**src/rtl/btn_evt_pkg.sv**
```systemverilog
// Shared types and default tuning constants for the button event decoder.
package btn_evt_pkg;

  typedef enum logic [2:0] {
    IDLE,
    PRESSED,
    LONG_HELD,
    WAIT_SECOND,
    SECOND_PRESS
  } btn_state_e;

  localparam int unsigned BTN_LONG_PRESS_CYCLES = 50;
  localparam int unsigned BTN_DOUBLE_GAP_CYCLES = 20;
  localparam int unsigned BTN_REPEAT_CYCLES     = 10;
  localparam int unsigned BTN_CNT_W             = 16;

endpackage

```
**src/rtl/btn_evt_timer.sv**
```systemverilog
// Saturating shared timer with clear / load-1 / increment controls and a
// terminal-count compare against a caller-selected value.
module btn_evt_timer #(
  parameter int unsigned CNT_W = 16
) (
  input  logic             clk,
  input  logic             reset_n,
  input  logic             clr,
  input  logic             load1,
  input  logic             inc,
  input  logic [CNT_W-1:0] cmp_val,
  output logic             hit
);

  logic [CNT_W-1:0] cnt_d, cnt_q;

  always_comb begin
    cnt_d = cnt_q;
    if (clr) begin
      cnt_d = '0;
    end else if (load1) begin
      cnt_d = CNT_W'(1);
    end else if (inc && (cnt_q != '1)) begin
      cnt_d = cnt_q + 1'b1;
    end
  end

  always_ff @(posedge clk) begin
    if (!reset_n) begin
      cnt_q <= '0;
    end else begin
      cnt_q <= cnt_d;
    end
  end

  assign hit = (cnt_q == cmp_val);

endmodule

```
**src/rtl/btn_event_decoder.sv**
```systemverilog
// Classifies a debounced button level into press/short/long/double events.
// Define BTN_EVT_REPEAT_EN to enable auto-repeat pulses while a long press is held.
module btn_event_decoder
  import btn_evt_pkg::*;
#(
  parameter int unsigned LONG_PRESS_CYCLES = BTN_LONG_PRESS_CYCLES,
  parameter int unsigned DOUBLE_GAP_CYCLES = BTN_DOUBLE_GAP_CYCLES,
  parameter int unsigned REPEAT_CYCLES     = BTN_REPEAT_CYCLES,
  parameter int unsigned CNT_W             = BTN_CNT_W
) (
  input  logic clk,
  input  logic reset_n,
  input  logic clean_in,
  input  logic enable,
  output logic press_evt,
  output logic short_evt,
  output logic long_evt,
  output logic double_evt,
  output logic repeat_evt,
  output logic busy
);

  localparam logic [CNT_W-1:0] LONG_TC = CNT_W'(LONG_PRESS_CYCLES - 1);
  localparam logic [CNT_W-1:0] GAP_TC  = CNT_W'(DOUBLE_GAP_CYCLES - 1);
  localparam logic [CNT_W-1:0] REP_TC  = CNT_W'(REPEAT_CYCLES - 1);

  btn_state_e       state_d, state_q;
  logic             clean_d, clean_q;
  logic             press_d, press_q;
  logic             short_d, short_q;
  logic             long_d, long_q;
  logic             double_d, double_q;
  logic             rep_d;
  logic             rise;
  logic             tmr_clr, tmr_load1, tmr_inc, tmr_hit;
  logic [CNT_W-1:0] tmr_cmp;

  btn_evt_timer #(.CNT_W(CNT_W)) u_timer (
    .clk     (clk),
    .reset_n (reset_n),
    .clr     (tmr_clr),
    .load1   (tmr_load1),
    .inc     (tmr_inc),
    .cmp_val (tmr_cmp),
    .hit     (tmr_hit)
  );

  assign rise    = clean_in & ~clean_q;
  assign clean_d = clean_in;

  always_comb begin
    state_d   = state_q;
    tmr_clr   = 1'b0;
    tmr_load1 = 1'b0;
    tmr_inc   = 1'b0;
    press_d   = 1'b0;
    short_d   = 1'b0;
    long_d    = 1'b0;
    double_d  = 1'b0;
    rep_d     = 1'b0;

    unique case (state_q)
      PRESSED:     tmr_cmp = LONG_TC;
      WAIT_SECOND: tmr_cmp = GAP_TC;
      default:     tmr_cmp = REP_TC;
    endcase

    case (state_q)
      IDLE: begin
        if (rise) begin
          state_d   = PRESSED;
          tmr_load1 = 1'b1;
          press_d   = 1'b1;
        end
      end
      PRESSED: begin
        if (clean_in && tmr_hit) begin
          state_d = LONG_HELD;
          tmr_clr = 1'b1;
          long_d  = 1'b1;
        end else if (clean_in) begin
          tmr_inc = 1'b1;
        end else begin
          state_d   = WAIT_SECOND;
          tmr_load1 = 1'b1;
        end
      end
      LONG_HELD: begin
        if (!clean_in) begin
          state_d = IDLE;
          tmr_clr = 1'b1;
        end
`ifdef BTN_EVT_REPEAT_EN
        else if (tmr_hit) begin
          tmr_clr = 1'b1;
          rep_d   = 1'b1;
        end else begin
          tmr_inc = 1'b1;
        end
`endif
      end
      WAIT_SECOND: begin
        if (clean_in) begin
          state_d  = SECOND_PRESS;
          tmr_clr  = 1'b1;
          double_d = 1'b1;
          press_d  = 1'b1;
        end else if (tmr_hit) begin
          state_d = IDLE;
          tmr_clr = 1'b1;
          short_d = 1'b1;
        end else begin
          tmr_inc = 1'b1;
        end
      end
      SECOND_PRESS: begin
        if (!clean_in) begin
          state_d = IDLE;
          tmr_clr = 1'b1;
        end
      end
      default: begin
        state_d = IDLE;
        tmr_clr = 1'b1;
      end
    endcase

    // Disable wins over every transition and drops any pending short press.
    if (!enable) begin
      state_d   = IDLE;
      tmr_clr   = 1'b1;
      tmr_load1 = 1'b0;
      tmr_inc   = 1'b0;
      press_d   = 1'b0;
      short_d   = 1'b0;
      long_d    = 1'b0;
      double_d  = 1'b0;
      rep_d     = 1'b0;
    end
  end

  // clean_q resets high so a button held through reset is not seen as a rise.
  always_ff @(posedge clk) begin
    if (!reset_n) begin
      state_q  <= IDLE;
      clean_q  <= 1'b1;
      press_q  <= 1'b0;
      short_q  <= 1'b0;
      long_q   <= 1'b0;
      double_q <= 1'b0;
    end else begin
      state_q  <= state_d;
      clean_q  <= clean_d;
      press_q  <= press_d;
      short_q  <= short_d;
      long_q   <= long_d;
      double_q <= double_d;
    end
  end

`ifdef BTN_EVT_REPEAT_EN
  logic rep_q;

  always_ff @(posedge clk) begin
    if (!reset_n) begin
      rep_q <= 1'b0;
    end else begin
      rep_q <= rep_d;
    end
  end

  assign repeat_evt = rep_q;
`else
  logic unused_rep;
  assign unused_rep = rep_d;
  assign repeat_evt = 1'b0;
`endif

  assign press_evt  = press_q;
  assign short_evt  = short_q;
  assign long_evt   = long_q;
  assign double_evt = double_q;
  assign busy       = (state_q != IDLE);

endmodule

```
**config.mk**
```make
export PLATFORM = ihp-sg13g2
export DESIGN_NAME = btn_event_decoder
export DESIGN_NICKNAME = d
export VERILOG_FILES = /design/src/rtl/btn_evt_pkg.sv /design/src/rtl/btn_evt_timer.sv /design/src/rtl/btn_event_decoder.sv
export SDC_FILE = /design/constraint.sdc
export NUM_CORES = 1
export LEC_CHECK = 0
export ABC_AREA = 1
export BUFFER_PORTS_ARGS = -buffer_cell sg13g2_buf_2
export CORE_MARGIN = 20
export CORE_UTILIZATION = 55
export DETAILED_ROUTE_END_ITERATION = 8
export PLACE_DENSITY = 0.88
export REMOVE_ABC_BUFFERS = 1
export SLEW_MARGIN = 20
export SYNTH_ARGS = -nofsm -noshare
export SYNTH_HDL_FRONTEND = slang
export SYNTH_SLANG_ARGS = --single-unit
export TNS_END_PERCENT = 50
```
**constraint.sdc**
```tcl
create_clock -name clk -period 1.95 [get_ports clk]
set_input_delay 0.0975 -clock clk [delete_from_list [all_inputs] [get_ports clk]]
set_output_delay 0.0975 -clock clk [all_outputs]
set_load 0.05 [all_outputs]
```
-- After elaboration in Yosys (flattened, before gate mapping)
Cells that the tools add are included.
- flip-flop bits (word level): 24
- input bits: 4
- output and inout port bits: 6
- word-level logic and storage cells: 64
- $add $sub $neg: 1
- equal/unequal tests: 10
- mux-type cells: 27
- bitwise operators: 5
- reductions and logical operators: 13
- operator list (operator ; count):
    3-bit two-way mux ; 6
    16-bit by 1-bit adder with 16-bit output, second input constant ; 1
    16-bit by 6-bit == test with 1-bit output ; 1
    16-bit inequality test, second input constant ; 1
    1-bit two-way mux ; 15
    3-bit one-hot mux with 4 select lines ; 1
    6-bit one-hot mux with 2 select lines ; 1
    3-bit by 2-bit == test with 1-bit output, second input constant ; 2
    3-bit inequality test, second input constant ; 2
    1-bit one-hot mux with 2 select lines ; 3
    3-bit AND reduction ; 2
    2-bit inequality test, second input constant ; 2
    1-bit NOT ; 4
    1-bit one-hot mux with 4 select lines ; 1
    4-bit AND reduction ; 1
    2-bit OR reduction ; 2
    4-bit OR reduction ; 1
    3-bit by 1-bit == test with 1-bit output, second input constant ; 1
    3-bit == test, second input constant ; 1
    3-bit logical NOT ; 1
    3-bit nonzero test ; 1
    3-bit OR reduction ; 1
    1-bit logical AND ; 2
    2-bit AND reduction ; 1
    2 further kinds ; 2

-- Depth between registers and ports, before layout
Gate-level depths: netlist of the first run.
- depth in word-level cells: 10
- mapped depth: 13
- gate-level depth less buffers: 13

-- Hierarchy
A second synthesis of the first run with hierarchy kept.
- cell total of the unflattened synthesis: 214
- area, all modules: 2848.5 um^2
- modules (own cells, without submodules) (module ; times used ; cells each ; area each (um^2) ; sequential area each (um^2)):
    btn_evt_timer ; 1 ; 144 ; 1948.6 ; 783.8
    btn_event_decoder ; 1 ; 70 ; 899.9 ; 391.9

-- Least setup slack after synthesis of the first run
Ideal clock, no wire load.
- kind: reg-to-reg
- from: reg u_timer.cnt_q[1]
- to: reg u_timer.cnt_q[1]
- library setup time: 0.120 ns
- arrival time: 1.228 ns
- data required time: 1.830 ns
- path slack: 0.602 ns
- stages on the path, launching flop included: 11
- buffers on the path: 1
- period minus slack after synthesis: 1.348 ns
- cells stage by stage: dfrbpq_1 > nand2_2 > nor2b_2 > nand4_1 > nor3_2 > nand4_1 > nand2_2 > inv_4 > buf_8 > a21oi_1 > nor2_1
- cells in the longest elaborated chain, start to end: 6
- elaborated cells on any way between the ends: 19
- classes of those cells: add/sub: 1; eq/ne: 2; mux: 13; reduce/logical: 3
- ends and longest elaborated chain (element ; RTL line ; source):
    start, declared ; btn_evt_timer.sv:15 ; logic [CNT_W-1:0] cnt_d, cnt_q;
    start signal, assigned ; btn_evt_timer.sv:32 ; cnt_q <= cnt_d;
    16-bit by 6-bit == test with 1-bit output ; btn_evt_timer.sv:36 ; assign hit = (cnt_q == cmp_val);
    1-bit two-way mux or 1-bit logical AND (tied branches) ; btn_event_decoder.sv:108, btn_event_decoder.sv:77 ;
    1-bit two-way mux (on tied branches) ; btn_event_decoder.sv:103, btn_event_decoder.sv:77 ;
    1-bit one-hot mux with 4 select lines or 1-bit one-hot mux with 2 select lines (tied branches) ; btn_event_decoder.sv:68 ; case (state_q)
    1-bit two-way mux ; btn_event_decoder.sv:129 ; if (!enable) begin
    3-bit OR reduction (no line) or 1-bit logical AND (tied branches) ; - ;
Several ways; a longest one is shown, not always the timed one.
A chain may end at the register's enable or synchronous reset.

-- Worst setup path in the final report of the first run
- from: reg u_timer.cnt_q[0]
- to: reg u_timer.cnt_q[7]
Same word-level chain as after synthesis.

==> results.cfg, run 1 <==
[timing]
layout_setup_ws_ns = 0.204
skew_ns = 0.0141
period_minus_slack_ns = 1.75
max-slew-margin-rel = 0.885
final_hold_viol_count = 0
tns_ns = 0
fin_crit_sh = 0.895
setup-violations-final = 0
drv_slew = 0
drv_fanout = 0
worst_pin_slew_ns = 0.288
rsz0062_at_grt = no
timing.hold.ws_ns = 0.0331
fmax_mhz = 573

[placement]
io_buffer_count = 8
gp_congestion = 0.484
placed_area_um2 = 2720
post-place-ws_ns = 0.261
place_hpwl_mm = 2.99

[hold_path]
hp-class = primary input to flop
whs_path_depth = 2
min_to = clean_q
min_from = reset_n

[critical_path]
arrival_ns = 1.82
cp_max_fo = 8
required_ns = 2.02
worstReg2RegStart = u_timer.cnt_q[0]
worstReg2RegEnd = u_timer.cnt_q[7]
r2r_slack_ns = 0.20
critPathCaptureType = flop
worstSetupPathType = flop to flop
cp-start-kind = flop
r2r_cells = 9

[die]
start_util = 0.582
dieArea_um2 = 11600
core-area_um2 = 4320
chipWidth_um = 108
rows = 17
io_pins = 10
taps = 0
die_y_um = 108

[pwr]
swShare = 0.154
p_leak_nw = 104
p_seq_frac = 0.776
p_clk_frac = 0.174
ir_worst_vdd_uv = 3490
p_int_uw = 724
p_comb_frac = 0.050
p_sw_uw = 132
total_power_uw = 856
p_per_area_nw_per_um2 = 310

[clock_network]
cts_resized = 0
hold_buffers = 0
cts.sinks = 24
clock_path_buffers = 2
cts-root-buf = buf_2
clk_latency_ns = 0.20
cts_tree = built
cts_setup_buffers = 0
cts_buffers = 5
cts_max_level = 2
path_clk_slew_ns = 0.07

[status]
outcome = complete, no violations

[global_routing]
grt_max_degree = 9
grt_pass1_wl_mm = 6.11
gr-total-overflow = 0
track_usage = 0.0481
grt_antenna_before_repair = 0
grt_pass1_vias = 1124

[detailed_routing]
drc_errors = 0
final_antenna_net_count = 0
vias = 1175
viasPerCell = 5.29
first_pass_iters = 4
drt_iter0_markers = 83
wl_mm = 3.67
wl_per_cell_um = 16.5

[yosys]
ys_seq_area_frac = 0.468
ys_seq_elements = 24
synth_flop_cell = dfrbpq_1
synth_cells = 186
synth_area_leaders = dfrbpq_1 47%, nor2_1 9.8%, nand2_1 9.5%
synth_area_per_cell_um2 = 13.5
synth.distinct_cells = 23
synth_area_leader_cell = dfrbpq_1
syn_area_um2 = 2510
ys_warn_count = 1
yosysTopAreaCellShare = 0.468

[flow_run]
cap_violations = 0

[layout]
multi_input_area_um2 = 1110
synthToLayoutAreaGrowth_pct = 9.96
final_common_cell = nor2_1
register_area_um2 = 1180
drive_gt1_frac = 0.0991
fillCellCount = 237
antennaDiodeCount = 0
final_cell_mix = 34 x nor2_1, 33 x nand2_1, 25 x inv_1
nets = 228
final_area_um2 = 2760
-- cell type report --
cell class                 count  area share
sequential                    24       0.425
multi-input combinational    130       0.402
tie                           25      0.0657
inverter                      26      0.0532
timing repair buffer          12      0.0368
clock buffer                   5      0.0164
-- synth_stat cells, types with 2 or more instances --
cell type  instances
nor2_1            34
inv_1             25
a21oi_2            2
a21oi_1           19
o21ai_1           13
nor2b_1            2
buf_8              2
nand3_1           11
nand4_1            2
dfrbpq_1          24
nand2_1           33
nand2_2            4
xnor2_1            3
nor3_1             3
-- state kept, by name, summed over array words and instances, names as in the netlist --
signal,flops
u_timer.cnt_q,16
double_evt,1
press_evt,1
clean_q,1
state_q,3
long_evt,1
short_evt,1
-- worst max-delay path, stage by stage (launching register included) --
cell and delay, ns:
dfrbpq_1 0.25, nand2_2 0.09, nor2b_2 0.10, nand4_1 0.27
nor3_2 0.18, nand4_1 0.19, nand2_2 0.14, buf_1 0.21
nand2_1 0.08, a21oi_1 0.09
-- through the flow --
| step | util | instances |
|---|---|---|
| after global placement | 0.629 | 217 |
| after floorplan | - | 205 |
| after CTS | 0.640 | 222 |
| after detailed placement | 0.629 | 217 |
| after global routing | 0.640 | 222 |
| final | 0.640 | 222 |
-- logic make-up after synthesis --
family,synth area share
buf+inv,0.0838
xor+xnor,0.0231
simple gates,0.292
compound gates,0.127
flops,0.468
other cells,0.00578
-- power groups by stage --
stage	clock network, mW	logic, mW	registers [mW]
final	0.149	0.0424	0.664
after global routing	0.173	0.0474	0.662
after CTS	0.152	0.0414	0.664
after detailed placement	0	0.0413	0.677
after global placement	0	0.0410	0.677
after floorplan	0	0.0292	0.677
-- worst max-delay path by stage --
stage	startpoint	end	slack, ns	cells past startpoint
2_1_floorplan	state_q[0]	u_timer.cnt_q[10]	0.38	7
5_1_grt	u_timer.cnt_q[1]	u_timer.cnt_q[7]	0.08	9
3_3_place_gp	u_timer.cnt_q[1]	u_timer.cnt_q[3]	0.36	9
6_report	u_timer.cnt_q[0]	u_timer.cnt_q[7]	0.20	9
4_1_cts	u_timer.cnt_q[1]	u_timer.cnt_q[7]	0.24	9
3_5_place_dp	u_timer.cnt_q[0]	u_timer.cnt_q[7]	0.26	9
-- per-layer routing --
layer	vias to the layer above	GRT usage	wire length (um)
Metal5	-	0	0
Metal4	0	0	78
Metal3	19	0.0751	1590
Metal2	504	0.123	2010
Metal1	652	-	-
(Power assumes the default switching activity.)
==> run 2: changes to the inputs <==
--- a/config.mk
+++ b/config.mk
@@ -7,13 +7,15 @@
 export LEC_CHECK = 0
 export ABC_AREA = 1
 export BUFFER_PORTS_ARGS = -buffer_cell sg13g2_buf_2
+export CORE_ASPECT_RATIO = 1.2
 export CORE_MARGIN = 20
 export CORE_UTILIZATION = 55
 export DETAILED_ROUTE_END_ITERATION = 8
-export PLACE_DENSITY = 0.88
+export PLACE_DENSITY = 0.87
 export REMOVE_ABC_BUFFERS = 1
 export SLEW_MARGIN = 20
 export SYNTH_ARGS = -nofsm -noshare
 export SYNTH_HDL_FRONTEND = slang
+export SYNTH_HIERARCHICAL = 1
 export SYNTH_SLANG_ARGS = --single-unit
 export TNS_END_PERCENT = 50
==> run 2 against run 1 <==
Net effect: wire length rose by 24%; clock power rose by 35%; flip-flop and latch count did not move; combinational power rose by 79%; hold slack improved by 0.013 ns; largest cell class is now multi-input gates.
==> results.cfg, run 2 <==
[status]
outcome = complete, no violations

[die]
io_pins = 10
taps = 0
start_util = 0.577
chipWidth_um = 106
die_y_um = 119
dieArea_um2 = 12600
core-area_um2 = 4940
rows = 20

[flow_run]
cap_violations = 0

[critical_path]
crit_buf_inv = 3
arrival_ns = 1.79
worstSetupPathType = flop to flop
critPathCaptureType = flop
required_ns = 2.02
cp-start-kind = flop
path_cells = inv_4 > nor2_2 > nand2_2 > inv_1 > xor2_1 > nor4_1 > nand2_1 > nor3_2 > nor2_1 > nand3_1 > nor2b_2 > nor2_1 > nand2_2 > buf_2 > nand2_1 > a21oi_1
cp_max_fo = 7
cpPeakStageDelay_ns = 0.22
crit_family = simple AND/OR/NAND/NOR gates
cp_slowest_cell = dfrbpq_2

[clock_network]
cts_max_level = 2
cts_buffers = 5
cts-root-buf = buf_4
cts_tree = built
hold_buffers = 0
clock_path_buffers = 2
path_clk_slew_ns = 0.04
clk_latency_ns = 0.19
cts.sinks = 24

[timing]
final_hold_viol_count = 0
drv_fanout = 0
worst_pin_slew_ns = 0.261
setup-violations-final = 0
tns_ns = 0
drv_slew = 0
period_minus_slack_ns = 1.73
fmax_mhz = 579
skew_ns = 0.00491
max-slew-margin-rel = 0.896
fin_crit_sh = 0.886
timing.hold.ws_ns = 0.0456

[detailed_routing]
metal4_wirelength_um = 234
viasPerCell = 5.22
final_antenna_net_count = 0
wl_metal2_mm = 2.61
drt_iter0_markers = 86
wl_mm = 4.56
vias = 1421
drc_errors = 0
first_pass_iters = 4
metal3_length_mm = 1.72
wl_per_cell_um = 16.8

[yosys]
synth_flop_cell = dfrbpq_1
ys_seq_area_frac = 0.413
yosysTopAreaCellShare = 0.413
synth_area_per_cell_um2 = 13.3
synth_area_leader_cell = dfrbpq_1
synth_area_leaders = dfrbpq_1 41%, nor2_1 9.4%, nand2_1 7.6%
ys_top_cells_by_count = 37 x nor2_1, 30 x nand2_1, 28 x inv_1
ys_warn_count = 4
synth.most_common_cell = nor2_1
syn_area_um2 = 2850
synth_cells = 214
synth.distinct_cells = 29
ys_seq_elements = 24

[global_routing]
grt_antenna_before_repair = 0
grt_pass1_vias = 1305
gr-total-overflow = 0
track_usage = 0.0529
grt_max_degree = 9
grt_pass1_wl_mm = 7.31

[layout]
nets = 278
drive_gt1_frac = 0.132
synthToLayoutAreaGrowth_pct = 15.9
antennaDiodeCount = 0
fillCellCount = 269
final_area_um2 = 3300
final_cell_mix = 36 x nor2_1, 30 x nand2_1, 28 x inv_1
layout.cells.non_filler = 272
final_common_cell = nor2_1
largest_register_ffs = 16
regMostFlops = u_timer/cnt_q
reg_top3 = u_timer/cnt_q (16), state_q (3)

[pwr]
ir_worst_vdd_uv = 3140
p_per_area_nw_per_um2 = 287
p_leak_nw = 111

[hold_path]
hp-class = primary input to flop

[placement]
io_buffer_count = 8
placed_area_um2 = 3160
place_hpwl_mm = 3.43
gp_congestion = 0.454
place_inst = 261
[run 2: cell families after synthesis]
logic type | count (synthesis) | synth area share
AND/OR/NAND/NOR | 115 | 0.340
buffers and inverters | 35 | 0.0873
flip-flops | 24 | 0.413
AO/OA/AOI/OAI | 22 | 0.0758
XOR/XNOR | 15 | 0.0764
other | 3 | 0.00764
[run 2: timing repair]
item	4_1_cts	5_1_grt
resized for setup	0	6
endpoints found under the hold margin	0	0
setup buffers	0	6
endpoints found under the setup margin	0	16
[run 2: path summary, 6_finish.rpt]
check                         start                end  slack (ns)  cells after the start
hold reg to reg   u_timer/cnt_q[14]  u_timer/cnt_q[14]        0.33                      2
hold / removal              reset_n            clean_q        0.05                      2
setup reg to reg         state_q[0]  u_timer/cnt_q[11]        0.22                     16
setup / recovery         state_q[0]  u_timer/cnt_q[11]        0.22                     16
[run 2: power breakdown]
group | internal, mW | switching [mW] | total, mW
Clock | 0.0946 | 0.106 | 0.201
Combinational | 0.0262 | 0.0497 | 0.0759
Sequential | 0.668 | 0.00350 | 0.672
[run 2: metal layers]
layer | up-vias | part of all wire | track usage
Metal5 | - | 0 | 0
Metal4 | 0 | 0.051 | 0
Metal3 | 44 | 0.38 | 0.0725
Metal2 | 609 | 0.57 | 0.149
Metal1 | 768 | - | -
[run 2: metrics by stage]
step | util | setup WS (ns) | total power, mW
detailed placement | 0.641 | 0.102 | 0.750
floorplan | - | 0.175 | 0.734
global route | 0.669 | -0.0109 | 0.984
global placement | 0.641 | 0.137 | 0.750
CTS | 0.656 | 0.0757 | 0.948
finish | 0.669 | 0.222 | 0.948
[run 2: cell type report]
type,count,area (um2),area share
clock buffer,5,72.6,0.0220
inverter,30,171,0.0517
multi-input combinational,152,1420,0.429
sequential,24,1180,0.357
tie,40,290,0.0880
timing repair buffer,21,172,0.0522
[run 2: worst register-to-register path, delay by kind of cell (launching register included)]
family | cells | stage delay (ns)
and+or+nand+nor | 11 | 0.98
buffers and inverters | 3 | 0.24
DFF | 1 | 0.22
AOI/OAI and AO/OA | 1 | 0.09
xor gates and xnor gates | 1 | 0.07
